==> config.mk <==
export PLATFORM = ihp-sg13g2
export DESIGN_NAME = weight_display_driver
export DESIGN_NICKNAME = d
export VERILOG_FILES = /design/src/rtl/weight_display_pkg.sv /design/src/rtl/weight_display_bin_to_bcd_seq.sv /design/src/rtl/weight_display_driver.sv
export SDC_FILE = /design/constraint.sdc
export NUM_CORES = 1
export LEC_CHECK = 0
export ABC_CLOCK_PERIOD_IN_PS = 2100
export BUFFER_PORTS_ARGS = -buffer_cell sg13g2_buf_1
export CELL_PAD_IN_SITES_DETAIL_PLACEMENT = 1
export CELL_PAD_IN_SITES_GLOBAL_PLACEMENT = 1
export CORE_MARGIN = 20
export CORE_UTILIZATION = 48
export CTS_CLUSTER_SIZE = 8
export DETAILED_ROUTE_END_ITERATION = 7
export PLACE_DENSITY_LB_ADDON = 0.1
export SETUP_SLACK_MARGIN = 0.2
export SLEW_MARGIN = 10
export SYNTH_ARGS = -nofsm -noshare
export SYNTH_HDL_FRONTEND = slang
export SYNTH_HIERARCHICAL = 1
export SYNTH_SLANG_ARGS = --single-unit
==> constraint.sdc <==
create_clock -name clk -period 2.1 [get_ports clk]
set_clock_uncertainty 0.05 [all_clocks]
set_input_delay 0.105 -clock clk [delete_from_list [all_inputs] [get_ports clk]]
set_output_delay 0.105 -clock clk [all_outputs]
set_load 0.05 [all_outputs]
==> src/rtl/weight_display_pkg.sv <==
// Shared types and constants for the weight display driver: conversion FSM
// states, digit/magnitude widths and active-low seven-segment codes.
package weight_display_pkg;

   typedef enum logic [1:0] {
      IDLE,
      LOAD,
      SHIFT,
      FORMAT
   } conv_state_e;

   localparam int unsigned NUM_DIGITS = 8;
   localparam int unsigned MAG_WIDTH  = 24;
   localparam int unsigned BCD_WIDTH  = 4 * NUM_DIGITS;

   // Segment order {g,f,e,d,c,b,a}; a 0 lights the segment.
   localparam logic [6:0] SEG_0     = 7'h40;
   localparam logic [6:0] SEG_1     = 7'h79;
   localparam logic [6:0] SEG_2     = 7'h24;
   localparam logic [6:0] SEG_3     = 7'h30;
   localparam logic [6:0] SEG_4     = 7'h19;
   localparam logic [6:0] SEG_5     = 7'h12;
   localparam logic [6:0] SEG_6     = 7'h02;
   localparam logic [6:0] SEG_7     = 7'h78;
   localparam logic [6:0] SEG_8     = 7'h00;
   localparam logic [6:0] SEG_9     = 7'h10;
   localparam logic [6:0] SEG_MINUS = 7'h3F;
   localparam logic [6:0] SEG_BLANK = 7'h7F;

   function automatic logic [6:0] digit_to_seg(input logic [3:0] d);
      logic [6:0] s;
      case (d)
         4'd0:    s = SEG_0;
         4'd1:    s = SEG_1;
         4'd2:    s = SEG_2;
         4'd3:    s = SEG_3;
         4'd4:    s = SEG_4;
         4'd5:    s = SEG_5;
         4'd6:    s = SEG_6;
         4'd7:    s = SEG_7;
         4'd8:    s = SEG_8;
         4'd9:    s = SEG_9;
         default: s = SEG_BLANK;
      endcase
      return s;
   endfunction

endpackage

==> src/rtl/weight_display_bin_to_bcd_seq.sv <==
// Sequential shift-add-3 (double dabble) converter: one bit per cycle,
// MAG_WIDTH cycles after start. done is high during the final shift cycle.
module bin_to_bcd_seq
   import weight_display_pkg::*;
(
   input  logic                 clk,
   input  logic                 rst,
   input  logic                 start,
   input  logic [MAG_WIDTH-1:0] bin,
   output logic [BCD_WIDTH-1:0] bcd,
   output logic                 done
);

   logic [MAG_WIDTH-1:0] bin_q, bin_d;
   logic [BCD_WIDTH-1:0] bcd_q, bcd_d;
   logic [BCD_WIDTH-1:0] adj;
   logic [4:0]           cnt_q, cnt_d;
   logic                 run_q, run_d;

   always_comb begin
      adj = bcd_q;
      for (int unsigned i = 0; i < NUM_DIGITS; i++) begin
         if (bcd_q[4*i +: 4] >= 4'd5) begin
            adj[4*i +: 4] = bcd_q[4*i +: 4] + 4'd3;
         end
      end

      bin_d = bin_q;
      bcd_d = bcd_q;
      cnt_d = cnt_q;
      run_d = run_q;
      done  = 1'b0;

      if (start) begin
         bin_d = bin;
         bcd_d = '0;
         cnt_d = '0;
         run_d = 1'b1;
      end else if (run_q) begin
         bcd_d = {adj[BCD_WIDTH-2:0], bin_q[MAG_WIDTH-1]};
         bin_d = {bin_q[MAG_WIDTH-2:0], 1'b0};
         cnt_d = cnt_q + 5'd1;
         if (cnt_q == 5'(MAG_WIDTH - 1)) begin
            run_d = 1'b0;
            done  = 1'b1;
         end
      end
   end

   always_ff @(posedge clk) begin
      if (rst) begin
         bin_q <= '0;
         bcd_q <= '0;
         cnt_q <= '0;
         run_q <= 1'b0;
      end else begin
         bin_q <= bin_d;
         bcd_q <= bcd_d;
         cnt_q <= cnt_d;
         run_q <= run_d;
      end
   end

   assign bcd = bcd_q;

endmodule

==> src/rtl/weight_display_driver.sv <==
// Samples a signed 24-bit weight at a fixed rate, converts it to decimal and
// scans the formatted result across an 8-digit multiplexed 7-segment display.
module weight_display_driver
   import weight_display_pkg::*;
#(
   parameter int unsigned UPDATE_DIV  = 5_000_000,
   parameter int unsigned REFRESH_DIV = 50_000
) (
   input  logic        clk,
   input  logic        rst,
   input  logic [24:0] CALIBRATED_OUTPUT,
   input  logic [2:0]  DP_LOC,
   output logic [6:0]  SEG,
   output logic        DP,
   output logic [7:0]  AN,
   output logic        BUSY
);

   localparam int unsigned UW = (UPDATE_DIV > 1) ? $clog2(UPDATE_DIV) : 1;
   localparam int unsigned RW = (REFRESH_DIV > 1) ? $clog2(REFRESH_DIV) : 1;

   conv_state_e state_q, state_d;

   logic [UW-1:0] upd_cnt_q, upd_cnt_d;
   logic          tick;

   logic          sign_q, sign_d;
   logic [2:0]    dp_loc_q, dp_loc_d;
   logic          bcd_start;
   logic          bcd_done;
   logic [BCD_WIDTH-1:0] bcd;

   logic [6:0]            buf_seg_q [NUM_DIGITS];
   logic [6:0]            buf_seg_d [NUM_DIGITS];
   logic [NUM_DIGITS-1:0] buf_dp_q, buf_dp_d;

   logic [6:0]            fmt_seg [NUM_DIGITS];
   logic [NUM_DIGITS-1:0] fmt_dp;
   logic [2:0]            msd;
   logic [2:0]            top;
   logic                  ovf;

   logic [RW-1:0] ref_cnt_q, ref_cnt_d;
   logic [2:0]    idx_q, idx_d;
   logic [6:0]    seg_q, seg_d;
   logic          dp_q, dp_d;
   logic [7:0]    an_q, an_d;

   bin_to_bcd_seq u_bcd (
      .clk   (clk),
      .rst   (rst),
      .start (bcd_start),
      .bin   (CALIBRATED_OUTPUT[MAG_WIDTH-1:0]),
      .bcd   (bcd),
      .done  (bcd_done)
   );

   assign tick = (upd_cnt_q == UW'(UPDATE_DIV - 1));

   always_comb begin
      upd_cnt_d = tick ? '0 : upd_cnt_q + UW'(1);
   end

   // top is the highest digit that must be shown; a negative value needs
   // one more position for the sign, otherwise it is an overflow.
   always_comb begin
      msd = '0;
      for (int unsigned i = 0; i < NUM_DIGITS; i++) begin
         if (bcd[4*i +: 4] != 4'd0) msd = 3'(i);
      end
      top = (dp_loc_q > msd) ? dp_loc_q : msd;
      ovf = sign_q && ((bcd[BCD_WIDTH-1 -: 4] != 4'd0) || (top == 3'd7));

      fmt_dp = '0;
      for (int unsigned i = 0; i < NUM_DIGITS; i++) begin
         fmt_seg[i] = SEG_BLANK;
         if (ovf) begin
            fmt_seg[i] = SEG_MINUS;
         end else if (i <= 32'(top)) begin
            fmt_seg[i] = digit_to_seg(bcd[4*i +: 4]);
         end else if (sign_q && (i == 32'(top) + 1)) begin
            fmt_seg[i] = SEG_MINUS;
         end
         if (!ovf && (dp_loc_q != 3'd0) && (i == 32'(dp_loc_q))) begin
            fmt_dp[i] = 1'b1;
         end
      end
   end

   always_comb begin
      state_d   = state_q;
      sign_d    = sign_q;
      dp_loc_d  = dp_loc_q;
      buf_seg_d = buf_seg_q;
      buf_dp_d  = buf_dp_q;
      bcd_start = 1'b0;

      case (state_q)
         IDLE: begin
            if (tick) state_d = LOAD;
         end
         LOAD: begin
            bcd_start = 1'b1;
            sign_d    = CALIBRATED_OUTPUT[MAG_WIDTH];
            dp_loc_d  = DP_LOC;
            state_d   = SHIFT;
         end
         SHIFT: begin
            if (bcd_done) state_d = FORMAT;
         end
         FORMAT: begin
            buf_seg_d = fmt_seg;
            buf_dp_d  = fmt_dp;
            state_d   = IDLE;
         end
         default: state_d = IDLE;
      endcase
   end

   always_comb begin
      if (ref_cnt_q == RW'(REFRESH_DIV - 1)) begin
         ref_cnt_d = '0;
         idx_d     = idx_q + 3'd1;
      end else begin
         ref_cnt_d = ref_cnt_q + RW'(1);
         idx_d     = idx_q;
      end
      seg_d = buf_seg_q[idx_q];
      dp_d  = ~buf_dp_q[idx_q];
      an_d  = ~(8'd1 << idx_q);
   end

   always_ff @(posedge clk) begin
      if (rst) begin
         state_q   <= IDLE;
         upd_cnt_q <= '0;
         sign_q    <= 1'b0;
         dp_loc_q  <= '0;
         for (int unsigned i = 0; i < NUM_DIGITS; i++) buf_seg_q[i] <= SEG_BLANK;
         buf_dp_q  <= '0;
         ref_cnt_q <= '0;
         idx_q     <= '0;
         seg_q     <= SEG_BLANK;
         dp_q      <= 1'b1;
         an_q      <= 8'hFE;
      end else begin
         state_q   <= state_d;
         upd_cnt_q <= upd_cnt_d;
         sign_q    <= sign_d;
         dp_loc_q  <= dp_loc_d;
         buf_seg_q <= buf_seg_d;
         buf_dp_q  <= buf_dp_d;
         ref_cnt_q <= ref_cnt_d;
         idx_q     <= idx_d;
         seg_q     <= seg_d;
         dp_q      <= dp_d;
         an_q      <= an_d;
      end
   end

   assign SEG  = seg_q;
   assign DP   = dp_q;
   assign AN   = an_q;
   assign BUSY = (state_q != IDLE);

endmodule
# After elaboration in Yosys (flattened, before gate mapping)

Memories as Yosys holds them, arrays and structs flattened. A register that Yosys moved wholly into a read port is not among the register bits.
Index checks and enable logic that the tools add are counted.

Register bits: 190
Bits in read-only memories: 896
Input bits: 30
Logic and storage cells: 202
Memories: 8

Memories:

| name            | depth | width | read ports | clocked after memory_dff | write ports | line                     | source |
|---|---|---|---|---|---|---|---|
| (no name shown) | 16    | 7     | 1          | 1                        | 0           | weight_display_pkg.sv:32 | `case (d)` |
| (no name shown) | 16    | 7     | 1          | 1                        | 0           | weight_display_pkg.sv:32 |  |
| (no name shown) | 16    | 7     | 1          | 1                        | 0           | weight_display_pkg.sv:32 |  |
| (no name shown) | 16    | 7     | 1          | 1                        | 0           | weight_display_pkg.sv:32 |  |
| (no name shown) | 16    | 7     | 1          | 1                        | 0           | weight_display_pkg.sv:32 |  |
| (no name shown) | 16    | 7     | 1          | 1                        | 0           | weight_display_pkg.sv:32 |  |
| +2 memories     | --    | --    | --         | --                       | --          | --                       |  |

Add/sub/neg operators: 13
Magnitude comparators: 18
Eq/ne operators: 23
Shift-type cells: 1
Muxes and demuxes: 79
Bitwise operators: 3
Reductions and logical operators: 35

Operator list:

| operator              | count |
|---|---|
| $mux 7                | 24 |
| $eq 3x32->1 const A   | 3 |
| $mux 4                | 23 |
| $eq 2x32->1 const A   | 2 |
| $mux 24               | 2 |
| $eq 1x32->1 const A   | 1 |
| $ge 4x3->1 const B    | 8 |
| $add 4x2->4 const B   | 7 |
| $reduce_bool 4->1     | 7 |
| $mux 3                | 8 |
| $add 23x1->23 const B | 1 |
| $eq 23x23->1 const B  | 1 |
| $bmux 7 s3            | 1 |
| $logic_and 1x1->1     | 17 |
| $mux 1                | 17 |
| $add 16x1->16 const B | 1 |
| $eq 16x16->1 const B  | 1 |
| $eq 3x3->1 const A    | 4 |
| $le 3x3->1 const A    | 4 |
| $not 8->8             | 1 |
| $pmux 2 s4            | 1 |
| $shl 1x3->8 const A   | 1 |
| $eq 2x3->1 const A    | 2 |
| $le 2x3->1 const A    | 2 |
| 27 further kinds      | 33 |

# Depth between registers and ports, before layout

Gate-level depths: netlist of run 1.

Depth after elaboration: 17
Gate-level depth with buffers: 10
Gate-level depth less buffers: 7

# Cells and area by module

Netlist of run 1, hierarchy kept.

By module, submodules not included:

| module                | times used | cells each | area an instance (um^2) |
|---|---|---|---|
| weight_display_driver | 1          | 817        | 13038.0 |
| bin_to_bcd_seq        | 1          | 383        | 6001.5 |

# Worst setup path before layout of run 1

OpenSTA, ideal clock, no wires.

Path type: flip-flop to flip-flop
Start point: register u_bcd.bcd_q[24] (netlist: u_bcd/bcd[24])
End point: register buf_dp_q[1]
Library setup time: 119 ps
Arrival: 1523 ps
Slack: 408 ps
Cell stages (with the launch flop): 11
Path buffers: 3
Path through: dfrbpq_1 -> buf_8 -> nor4_2 -> nand4_1 -> a21oi_2 -> a221oi_1 -> buf_4 -> nor4_2 -> buf_8 -> nor4_1 -> a21o_1

Longest elaborated chain between the ends: 12

Ends and longest elaborated chain:

| element                            | line                                | source |
|---|---|---|
| from (decl)                        | weight_display_bin_to_bcd_seq.sv:15 | `logic [BCD_WIDTH-1:0] bcd_q, bcd_d;` |
| from (signal assigned)             | weight_display_bin_to_bcd_seq.sv:53 | `bcd_q <= '0;` |
| from (signal assigned)             | weight_display_bin_to_bcd_seq.sv:58 | `bcd_q <= bcd_d;` |
| $reduce_bool 4->1 (*)              | weight_display_driver.sv:69         | `if (bcd[4*i +: 4] != 4'd0) msd = 3'(i);` |
| $mux 3 (*) (2 in a row)            | weight_display_driver.sv:69         |  |
| $gt 3x3->1                         | weight_display_driver.sv:71         | `top = (dp_loc_q > msd) ? dp_loc_q : msd;` |
| $mux 3 (*)                         | weight_display_driver.sv:71         |  |
| $eq 3x3->1 (*)                     | weight_display_driver.sv:72         | `ovf = sign_q && ((bcd[BCD_WIDTH-1 -: 4] != 4'd0) \|\| (top == 3'd7));` |
| $logic_or 1x1->1 (*)               | weight_display_driver.sv:72         |  |
| $logic_and 1x1->1 (*)              | weight_display_driver.sv:72         |  |
| $logic_not 1->1 (*)                | weight_display_driver.sv:84         | `if (!ovf && (dp_loc_q != 3'd0) && (i == 32'(dp_loc_q))) begin` |
| $logic_and 1x1->1 (*) (2 in a row) | weight_display_driver.sv:84         |  |
| $mux 1 (*)                         | weight_display_driver.sv:84         |  |
| to (signal assigned)               | weight_display_driver.sv:152        | `buf_dp_q <= buf_dp_d;` |
| to (decl)                          | weight_display_driver.sv:35         | `logic [NUM_DIGITS-1:0] buf_dp_q, buf_dp_d;` |

Mark *: on every way between the ends. The rest lies on a longest branch, timed or not.
A chain may end at the register's enable or synchronous reset.

# Worst setup path after layout of run 1

Start point: register u_bcd.bcd_q[24] (netlist: u_bcd/bcd[24])
End point: register buf_seg_q[15] (netlist name)

Longest elaborated chain between the ends: 9
Elaborated cells on any way between the ends: 11
Those cells by class: 2 x order compare; 1 x eq/ne; 5 x mux; 3 x reduce/logical

Ends and longest elaborated chain:

| element                                                            | line                         | source |
|---|---|---|
| $reduce_bool 4->1 (*)                                              | weight_display_driver.sv:69  |  |
| $mux 3 (*) (2 in a row)                                            | weight_display_driver.sv:69  |  |
| $gt 3x3->1                                                         | weight_display_driver.sv:71  |  |
| $mux 3 (*)                                                         | weight_display_driver.sv:71  |  |
| parallel branches: the longest is 3 deep, another holds $le 3x3->1 | --                           |  |
| $mux 7 (*)                                                         | weight_display_driver.sv:77  | `if (ovf) begin` |
| to (signal assigned)                                               | weight_display_driver.sv:151 | `buf_seg_q <= buf_seg_d;` |
| to (decl)                                                          | weight_display_driver.sv:33  | `logic [6:0] buf_seg_q [NUM_DIGITS];` |

Mark *: on every way between the ends.

==> qor.csv, run 1 <==
stage;metric;value;unit
critical_path;worst reg2reg setup slack;0.28;ns
critical_path;crit-path max cell delay;0.29;ns
timing;setup_tns;0;ns
power_and_ir_drop;Peak VDD IR;8650;uV
power_and_ir_drop;pwr dens;363;nW/um^2
min_path;worst hold endpoint;u_bcd/bin_q[14];
power_and_ir_drop;Seq pwr share;57.1;%
timing;Setup Viol. Count Final;0;
die;Starting Density;49.7;%
final_layout;nets@finish;1567;
power_and_ir_drop;Sw Share;14.9;%
final_layout;most frequent cells in the layout;189 x dfrbpq_1, 189 x tiehi, 161 x buf_1;
synth;Syn Inst Count;1200;
critical_path;R2R cell count;8;
synth;Synth area leader;dfrbpq_1;
global_routing;Metal4 Use GR;0;%
timing;final count of pins violating max slew;0;
timing;Slew @ Worst Pin;0.337;ns
outcome;failing checks;fanout limit;
synth;Mapped Area;19000;um^2
clocking;clock latency on the worst-skew pair;0.37;ns
drt;WL final;36200;um
drt;DR iter-0 viols;420;
outcome;status;complete, but fails checks;
final_layout;Antenna diodes;0;
place;HPWL Detailed;27100;um
synth;syn avg cell area;15.9;um^2
final_layout;fin util;59.1;%
global_routing;GR peak layer;Metal2;
synth;Seq/Total Area, Yosys;48.6;%
critical_path;kind of end point of the critical path;register;
die;die area;57200;um^2
power_and_ir_drop;Leakage;0.944;uW
die;Die H;239;um
die;I/O pin cnt;47;
critical_path;crit path launch type;register;
clocking;clk root buf;buf_8;
critical_path;Max FO, Critical Path;6;
place;PortBufs;46;
timing;Tcrit/Tclk final;86.6;%
final_layout;Synth-to-Final Area Change;18.9;%
critical_path;worst path cell trace;nor4_2 -> nand4_1 -> a21oi_2 -> a221oi_1 -> buf_1 -> or3_1 -> a21o_1 -> a22oi_1;
timing;final worst slack;0.282;ns
synth;Distinct cells, synth;36;
synth;top-area cell type share of the netlist area;48.6;%
job;Max-Cap Viols;0;
drt;vias per cell;5.69;
die;Die X;239;um
synth;ranking of synthesized cells by area;dfrbpq_1 49%, a21oi_1 5.5%, nor2_1 5.2%;
timing;Final min period;1.82;ns
critical_path;worst endpoint required time;2.29;ns
final_layout;fill count;2571;
timing;Final Hold Vio Count;0;
critical_path;RR Endpoint;buf_seg_q[15];
die;row cnt;51;
drt;1st-pass router iterations;5;
power_and_ir_drop;Comb pwr share;1.7;%
power_and_ir_drop;P_int;7000;uW
drt;DRC viols;0;
timing;pins over their fanout limit;1;
global_routing;pin count of the biggest net entering global routing;17;
global_routing;initial antenna violation count;0;
clocking;Sink Count;189;
clocking;H-tree levels;5;
die;Tap Count;0;
drt;via count;8754;
place;routability cong.;0.488;
final_layout;layout cell share with drive strength beyond 1;4.94;%
power_and_ir_drop;Sw Pwr;1220;uW
global_routing;Metal2 GRT Util;21.2;%
critical_path;r2r startpoint;u_bcd/bcd[24];
timing;RSZ-0062 raised after global routing;yes;
drt;average routed wire per standard cell;23.5;um
synth;Synth Flop Type;dfrbpq_1;
critical_path;crit path DAT;2.01;ns
clocking;CTS Buf Count;49;
clocking;clock tree buffer depth;3;
timing;Worst slew margin;86.6;%
global_routing;first-pass GRT wire length;58400;um
clocking;post_cts resized;0;
clocking;clock transition at the registers of the reported paths;0.03;ns
timing;FMAX;550;MHz
critical_path;Slowest cell on crit path;nor4_2;
drt;Routed Antenna Nets;0;
power_and_ir_drop;part of the power in the clock network;41.2;%
global_routing;GR Util Metal3;13.3;%
synth;Yosys reg bits;189;
global_routing;gr usage total;8.42;%
die;Placeable Area;38300;um^2
min_path;min-delay worst type;input port to register;
min_path;Worst Hold Path Cells;3;
synth;Synth Warn #;4;
critical_path;critical path class;register to register;
global_routing;remaining global-route overflow;0;
place;pre-CTS setup slack;0.220;ns
min_path;hold path startpoint;rst;
clocking;TritonCTS clock tree;done;
global_routing;number of global-route vias before repair;9308;
## synthesized netlist by cell type (10+ instances only)
| cell | number |
|---|---|
| dfrbpq_1 | 189 |
| nand2_1 | 112 |
| mux4_1 | 15 |
| a22oi_1 | 70 |
| nor2_1 | 137 |
| a21oi_1 | 116 |
| mux2_1 | 10 |
| o21ai_1 | 94 |
| nor2b_1 | 15 |
| xor2_1 | 26 |
| nand2b_1 | 40 |
| buf_2 | 17 |
| buf_1 | 60 |
| nand3_1 | 36 |
| buf_4 | 10 |
| inv_1 | 90 |
| xnor2_1 | 31 |
| nor4_1 | 15 |
| buf_8 | 10 |
| nor3_1 | 17 |
| a21o_1 | 14 |
| or2_1 | 16 |
## per-layer routing
metal / up-vias / wire length [um]
Metal1: 4714 / -
Metal2: 3960 / 19800
Metal3: 80 / 15900
Metal4: 0 / 520
Metal5: - / 0
## worst max-delay path by stage
stage | from | endpoint | depth (start not counted)
2_1_floorplan | u_bcd/bcd[24] | buf_dp_q[1] | 10
3_3_place_gp | u_bcd/bcd[24] | buf_seg_q[35] | 8
3_5_place_dp | u_bcd/bcd[24] | buf_seg_q[38] | 8
4_1_cts | u_bcd/bcd[30] | buf_seg_q[38] | 8
5_1_grt | u_bcd/bcd[12] | buf_seg_q[20] | 9
6_report | u_bcd/bcd[24] | buf_seg_q[15] | 8
## worst max-delay path, delay by kind of cell (launching register included)
kind / cells / cell delay [ns]
flip-flops: 1 / 0.23
AO/OA/AOI/OAI: 4 / 0.58
AND/OR/NAND/NOR: 3 / 0.70
buffers and inverters: 1 / 0.14
## what timing repair did
item	in CTS	in global routing
endpoints found under the hold margin	28	0
setup buffers	0	10
hold buffers	28	0
endpoints found under the setup margin	0	55
## kinds of logic after synthesis
logic type                count (synthesis)  share of synthesized area, %
and+or+nand+nor                         438                          19.8
AOI/OAI and AO/OA                       302                          15.5
DFF                                     189                          48.6
buffers and inverters                   187                          7.67
xor gates and xnor gates                 57                          4.35
muxes                                    25                          3.95
other                                     2                        0.0762
## flip-flops by register name, indices dropped and copies added, names as in the netlist, 2 cells and up
name and flops:
buf_seg_q 56, AN 8, u_bcd/cnt_q 5, ref_cnt_q 16
SEG 7, dp_loc_q 3, state_q 2, u_bcd/bin_q 24
buf_dp_q 7, upd_cnt_q 23, u_bcd/bcd 32, idx_q 3
## area by class of cell
cell class | instances | area, um^2 | share of cell area [%]
clock buffers | 49 | 1500 | 6.64
clock inverters | 3 | 16.3 | 0.0721
inverters | 90 | 490 | 2.16
multi-input cells | 822 | 8310 | 36.7
flip-flops and latches | 189 | 9260 | 40.9
tie cells | 189 | 1370 | 6.06
repair buffers | 196 | 1690 | 7.48
## per-stage QoR
step / instance area, um^2 / hold slack [ns] / cells / power [uW]
floorplan: 20400 / 0.161 / 1387 / 4810
global placement: 20600 / 0.228 / 1448 / 4840
detailed placement: 20600 / 0.231 / 1448 / 4840
CTS: 22600 / 0.0831 / 1528 / 8270
global route: 22600 / 0.102 / 1538 / 8450
finish: 22600 / 0.0973 / 1538 / 8220
## power by group through the flow
stage          Combinational (uW)  Sequential [uW]  Clock [uW]
2_1_floorplan                73.9             4730           0
3_3_place_gp                  104             4730           0
3_5_place_dp                  104             4730           0
4_1_cts                       136             4690        3440
5_1_grt                       164             4690        3600
6_report                      144             4690        3390
Power figures use the tool's default switching activity.
==> inputs of run 2 (changes only) <==
- ABC_AREA: not set -> 1
- CORE_UTILIZATION: 48 -> 47
==> qor.csv, run 2 <==
stage;metric;value;unit
place;routability cong.;0.515;
power_and_ir_drop;Peak VDD IR;14300;uV
clocking;clock transition at the registers of the reported paths;0.03;ns
critical_path;Slowest cell on crit path;dfrbpq_2;
critical_path;R2R cell count;17;
timing;RSZ-0062 raised after global routing;yes;
timing;final count of pins violating max slew;0;
drt;1st-pass router iterations;4;
synth;ranking of synthesized cells by area;dfrbpq_1 50%, nand2_1 8.5%, nor2_1 7.6%;
final_layout;Synth-to-Final Area Change;24.2;%
place;PortBufs;46;
die;die area;56600;um^2
drt;Routed Antenna Nets;0;
synth;Synth Flop Type;dfrbpq_1;
clocking;TritonCTS clock tree;done;
place;HPWL Detailed;29200;um
power_and_ir_drop;Leakage;0.879;uW
timing;Worst slew margin;78.5;%
critical_path;critical path class;register to register;
die;Die H;238;um
synth;top-area cell type share of the netlist area;50.3;%
critical_path;kind of end point of the critical path;register;
global_routing;first-pass GRT wire length;63000;um
final_layout;Top reg by flops;buf_seg_q;
critical_path;r2r startpoint;u_bcd/bcd[6];
die;row cnt;51;
drt;WL final;40700;um
clocking;Sink Count;189;
final_layout;most common cell after layout, fill and taps aside;nand2_1;
timing;Setup Viol. Count Final;0;
timing;FMAX;542;MHz
critical_path;RR Endpoint;buf_seg_q[33];
global_routing;initial antenna violation count;0;
final_layout;max reg flops;56;
critical_path;worst path cell trace;nor2_2 -> nand3_1 -> nand2_1 -> nand2_1 -> nand2b_1 -> nand2b_1 -> nand2_1 -> nand3_1 -> nand2_2 -> nand2_2 -> nand2_2 -> nand2_2 -> nand3_1 -> buf_2 -> nand3_1 -> nor2b_1 -> nor2_1;
synth;Seq/Total Area, Yosys;50.3;%
critical_path;Max FO, Critical Path;6;
min_path;worst hold endpoint;u_bcd/run_q;
min_path;min-delay worst type;input port to register;
die;Die X;238;um
drt;vias per cell;5.53;
min_path;hold path startpoint;rst;
timing;Final Hold Vio Count;0;
clocking;clk root buf;buf_8;
min_path;Worst Hold Path Cells;2;
final_layout;nets@finish;1742;
timing;Slew @ Worst Pin;0.540;ns
clocking;CTS Buf Count;49;
synth;most frequent cell after synthesis;nand2_1;
final_layout;Antenna diodes;0;
die;I/O pin cnt;47;
critical_path;crit-path max cell delay;0.20;ns
clocking;clock tree buffer depth;3;
timing;setup_tns;0;ns
clocking;clock latency on the worst-skew pair;0.38;ns
final_layout;area of the multi-input gates;7900;um^2
global_routing;number of global-route vias before repair;9868;
synth;Synth Warn #;4;
timing;worst hold slack;0.0352;ns
synth;syn avg cell area;14.2;um^2
global_routing;pin count of the biggest net entering global routing;17;
critical_path;crit path launch type;register;
timing;Final min period;1.85;ns
synth;top cells by count, synth;215 x nand2_1, 192 x nor2_1, 189 x dfrbpq_1;
final_layout;most frequent cells in the layout;199 x nand2_1, 198 x buf_1, 189 x tiehi;
drt;average routed wire per standard cell;23.8;um
synth;Mapped Area;18400;um^2
synth;Syn Inst Count;1294;
critical_path;worst endpoint required time;2.31;ns
synth;Distinct cells, synth;31;
timing;Tcrit/Tclk final;87.9;%
drt;via count;9471;
synth;Yosys reg bits;189;
clocking;H-tree levels;5;
drt;DRC viols;0;
outcome;status;complete, but fails checks;
global_routing;remaining global-route overflow;0;
outcome;failing checks;fanout limit;
global_routing;gr usage total;9.24;%
die;Tap Count;0;
final_layout;layout cell share with drive strength beyond 1;8.58;%
final_layout;Register Area;9300;um^2
final_layout;fill count;2684;
critical_path;crit path DAT;2.05;ns
job;Max-Cap Viols;0;
drt;DR iter-0 viols;535;
synth;Synth area leader;dfrbpq_1;
die;Placeable Area;38000;um^2
die;Starting Density;48.4;%
power_and_ir_drop;pwr dens;361;nW/um^2
timing;pins over their fanout limit;1;
critical_path;worst reg2reg setup slack;0.25;ns
-- run 2: stage by stage --
| step | total power, uW | cell area (um^2) | cells | setup slack (ns) | util, % |
|---|---|---|---|---|---|
| floorplan | 4800 | 19800 | 1481 | 0.457 | - |
| global placement | 4830 | 20200 | 1563 | 0.174 | 53.0 |
| detailed placement | 4830 | 20200 | 1563 | 0.0791 | 53.0 |
| global route | 8450 | 22900 | 1713 | 0.0799 | 60.1 |
| finish | 8240 | 22900 | 1713 | 0.254 | 60.1 |
| CTS | 8270 | 22200 | 1649 | 0.204 | 58.5 |
-- run 2: critical path: cells and delay by family, from the launching register on --
kind | cells | cell delay, ns
DFF | 1 | 0.20
and+or+nand+nor | 16 | 1.35
buffers and inverters | 1 | 0.12
-- run 2: report_power, final --
part           switching [uW]  total, uW  internal [uW]
combinational            95.5        145           49.0
sequential               2.94       4690           4690
clock                    1140       3410           2270
-- run 2: how the worst max path moves through the flow --
stage / startpoint / to / slack [ns]
after floorplan: u_bcd/bcd[30] / buf_seg_q[29] / 0.46
after global placement: u_bcd/bcd[25] / buf_dp_q[7] / 0.17
after detailed placement: u_bcd/bcd[13] / buf_dp_q[2] / 0.08
after CTS: u_bcd/bcd[9] / buf_seg_q[28] / 0.20
after global routing: upd_cnt_q[0] / upd_cnt_q[21] / 0.08
final: u_bcd/bcd[6] / buf_seg_q[33] / 0.25
-- run 2: area by class of cell --
type | instances | area share [%]
Sequential cell | 189 | 40.7
Multi-Input combinational cell | 911 | 34.6
Timing Repair Buffer | 232 | 8.57
Clock buffer | 49 | 6.58
Tie cell | 189 | 6.00
Inverter | 140 | 3.52
Clock inverter | 3 | 0.0714
-- run 2: timing repair --
| action | in CTS | in global routing |
|---|---|---|
| setup endpoints to repair | 42 | 70 |
| cloned | 0 | 0 |
| hold endpoints to repair | 28 | 0 |
| hold buffers | 28 | 0 |
| pin swaps | 4 | 22 |
| setup buffers | 6 | 64 |
| resized for setup | 15 | 53 |
-- run 2: kinds of logic after synthesis --
family | Yosys count | synth area share [%]
AO/OA/AOI/OAI | 295 | 15.2
XOR/XNOR | 6 | 0.473
buffers and inverters | 192 | 7.32
flip-flops | 189 | 50.3
other | 2 | 0.0789
AND/OR/NAND/NOR | 610 | 26.7
-- run 2: metal layers --
metal   GRT usage, %  wire length, um  up-vias
Metal5             0                8        -
Metal4         0.114             1040        2
Metal3          15.0            17900      116
Metal2          22.7            21700     4300
Metal1             -                -     5053
==> inputs of run 3 (changes only) <==
- BUFFER_PORTS_ARGS: -buffer_cell sg13g2_buf_1 -> not set
- CELL_PAD_IN_SITES_DETAIL_PLACEMENT: 1 -> 2
- CELL_PAD_IN_SITES_GLOBAL_PLACEMENT: 1 -> 2
- CORE_UTILIZATION: 47 -> 42
- DONT_BUFFER_PORTS: not set -> 1
- SYNTH_HIERARCHICAL: 1 -> not set
==> qor.csv, run 3 <==
stage;metric;value;unit
clocking;Sink Count;245;
timing;Final min period;1.86;ns
die;Die H;263;um
final_layout;Layout Cells excl Fill;1726;
final_layout;most common cell after layout, fill and taps aside;tiehi;
die;Starting Density;42.7;%
final_layout;layout cell share with drive strength beyond 1;8.05;%
drt;vias per cell;5.61;
power_and_ir_drop;Leakage;1.52;uW
final_layout;nets@finish;1756;
drt;DR iter-0 viols;505;
die;Placeable Area;48700;um^2
synth;ranking of synthesized cells by area;dfrbpq_1 58%, inv_1 6.4%, nor2_1 5.4%;
place;HPWL Detailed;33700;um
drt;via count;9686;
power_and_ir_drop;pwr dens;453;nW/um^2
synth;Syn Inst Count;1327;
global_routing;initial antenna violation count;0;
drt;average routed wire per standard cell;27.0;um
drt;WL final;46600;um
synth;top-area cell type share of the netlist area;57.6;%
synth;Synth area leader;dfrbpq_1;
drt;DRC viols;0;
timing;final count of pins violating max slew;0;
critical_path;kind of end point of the critical path;register;
synth;Synth Warn #;1;
final_layout;fin util;53.1;%
synth;Seq/Total Area, Yosys;57.6;%
global_routing;first-pass GRT wire length;71600;um
critical_path;crit path launch type;register;
critical_path;critical path class;register to register;
job;Max-Cap Viols;0;
clocking;clock tree buffer depth;3;
timing;Setup Viol. Count Final;0;
critical_path;crit path DAT;1.95;ns
place;DP Cell Count;1589;
power_and_ir_drop;Peak VDD IR;12600;uV
clocking;CTS Buf Count;40;
critical_path;Max FO, Critical Path;4;
place;routability cong.;0.487;
clocking;TritonCTS clock tree;done;
timing;RSZ-0062 raised after global routing;yes;
clocking;clock latency on the worst-skew pair;0.30;ns
min_path;min-delay worst type;input port to register;
critical_path;worst endpoint required time;2.18;ns
die;die area;69000;um^2
drt;Routed Antenna Nets;0;
die;I/O pin cnt;47;
synth;Mapped Area;20800;um^2
final_layout;fill count;3093;
clocking;clock transition at the registers of the reported paths;0.02;ns
die;row cnt;58;
timing;FMAX;537;MHz
global_routing;number of global-route vias before repair;10510;
synth;syn avg cell area;15.7;um^2
final_layout;Antenna diodes;0;
synth;most frequent cell after synthesis;dfrbpq_1;
synth;Synth Flop Type;dfrbpq_1;
synth;Distinct cells, synth;30;
die;Tap Count;0;
timing;final worst slack;0.237;ns
global_routing;remaining global-route overflow;0;
place;PortBufs;0;
timing;Final Hold Vio Count;0;
synth;top cells by count, synth;245 x dfrbpq_1, 244 x inv_1, 155 x nor2_1;
timing;pins over their fanout limit;0;
outcome;status;completed;
place;pre-CTS setup slack;-0.0599;ns
timing;setup_tns;0;ns
final_layout;Synth-to-Final Area Change;24.2;%
timing;worst hold slack;0.0110;ns
drt;1st-pass router iterations;4;
drt;Metal3 wire len;20400;um
global_routing;pin count of the biggest net entering global routing;26;
timing;Worst slew margin;84.2;%
final_layout;most frequent cells in the layout;245 x tiehi, 242 x dfrbpq_1, 236 x inv_1;
drt;WL Metal4;557;um
clocking;H-tree levels;3;
synth;Yosys reg bits;245;
timing;Tcrit/Tclk final;88.7;%
timing;Slew @ Worst Pin;0.397;ns
drt;Max Used Layer;Metal4;
global_routing;gr usage total;8.72;%
die;Die X;263;um
clocking;clk root buf;buf_8;
drt;WL Metal2;25600;um
[run 3: cell types whose count changed after synthesis, moves of 9 or more]
cell	delta
a21oi_1	-13
a221oi_1	+26
a22oi_1	+19
buf_1	+24
dfrbpq_1	+56
inv_1	+108
nand2_1	-73
nand3b_1	+9
nor2_1	-37
nor2b_1	-19
o21ai_1	-46
[run 3: area by class of cell]
cell class                 instances  area (um^2)  share of cell area (%)
clock buffer                      42         1690                    6.52
sequential                       245        12000                    46.4
tie                              245         1780                    6.87
timing repair buffer             170         1740                    6.73
inverter                         244         1350                    5.20
multi-input combinational        780         7310                    28.3
[run 3: final timing paths]
path	start	to	slack [ns]	depth (start not counted)
max	upd_cnt_q[1]	upd_cnt_q[19]	0.24	13
min	rst	dp_loc_q[2]	0.01	3
max reg2reg	upd_cnt_q[1]	upd_cnt_q[19]	0.24	13
min reg2reg	register	buf_seg_q[54]	0.22	2
[run 3: logic make-up after synthesis]
kind of cell,Yosys count,share of synthesized area (%)
AO/OA/AOI/OAI,286,13.9
XOR/XNOR,12,0.836
buffers and inverters,301,8.38
flip-flops,245,57.6
other,1,0.0348
AND/OR/NAND/NOR,482,19.2
[run 3: repair_timing]
item,in CTS,in global routing
pin swaps,10,22
setup buffers,14,31
endpoints found under the hold margin,49,1
hold buffers,46,1
setup endpoints to repair,70,123
gates resized for setup,18,59
[run 3: power by group]
part	internal, uW	total (uW)	switching [uW]
logic	385	1140	756
registers	6520	6620	102
clock network	2560	3950	1390
total	9470	11700	2250
[run 3: critical path: stages (launching register included)]
cell and delay (ns):
dfrbpq_1 0.19, nand2_2 0.08, nor3_2 0.14, nand4_1 0.11, buf_2 0.11, nor3_2 0.14, nand4_1 0.18, nor3_2 0.14
nand4_1 0.11, buf_2 0.11, buf_1 0.09, inv_1 0.06, nor2_1 0.06, nor3_1 0.15
[run 3: per-stage QoR]
| step | area [um^2] | power [uW] |
|---|---|---|
| final | 25900 | 11700 |
| after global routing | 25900 | 12100 |
| after CTS | 25400 | 11700 |
| after detailed placement | 22700 | 7610 |
| after global placement | 22700 | 7570 |
| after floorplan | 22600 | 7290 |
[run 3: routing by layer]
layer	global-route usage [%]	vias up
Metal5	0	-
Metal2	21.9	4472
Metal3	13.8	93
Metal4	0.00628	0
Metal1	-	5121
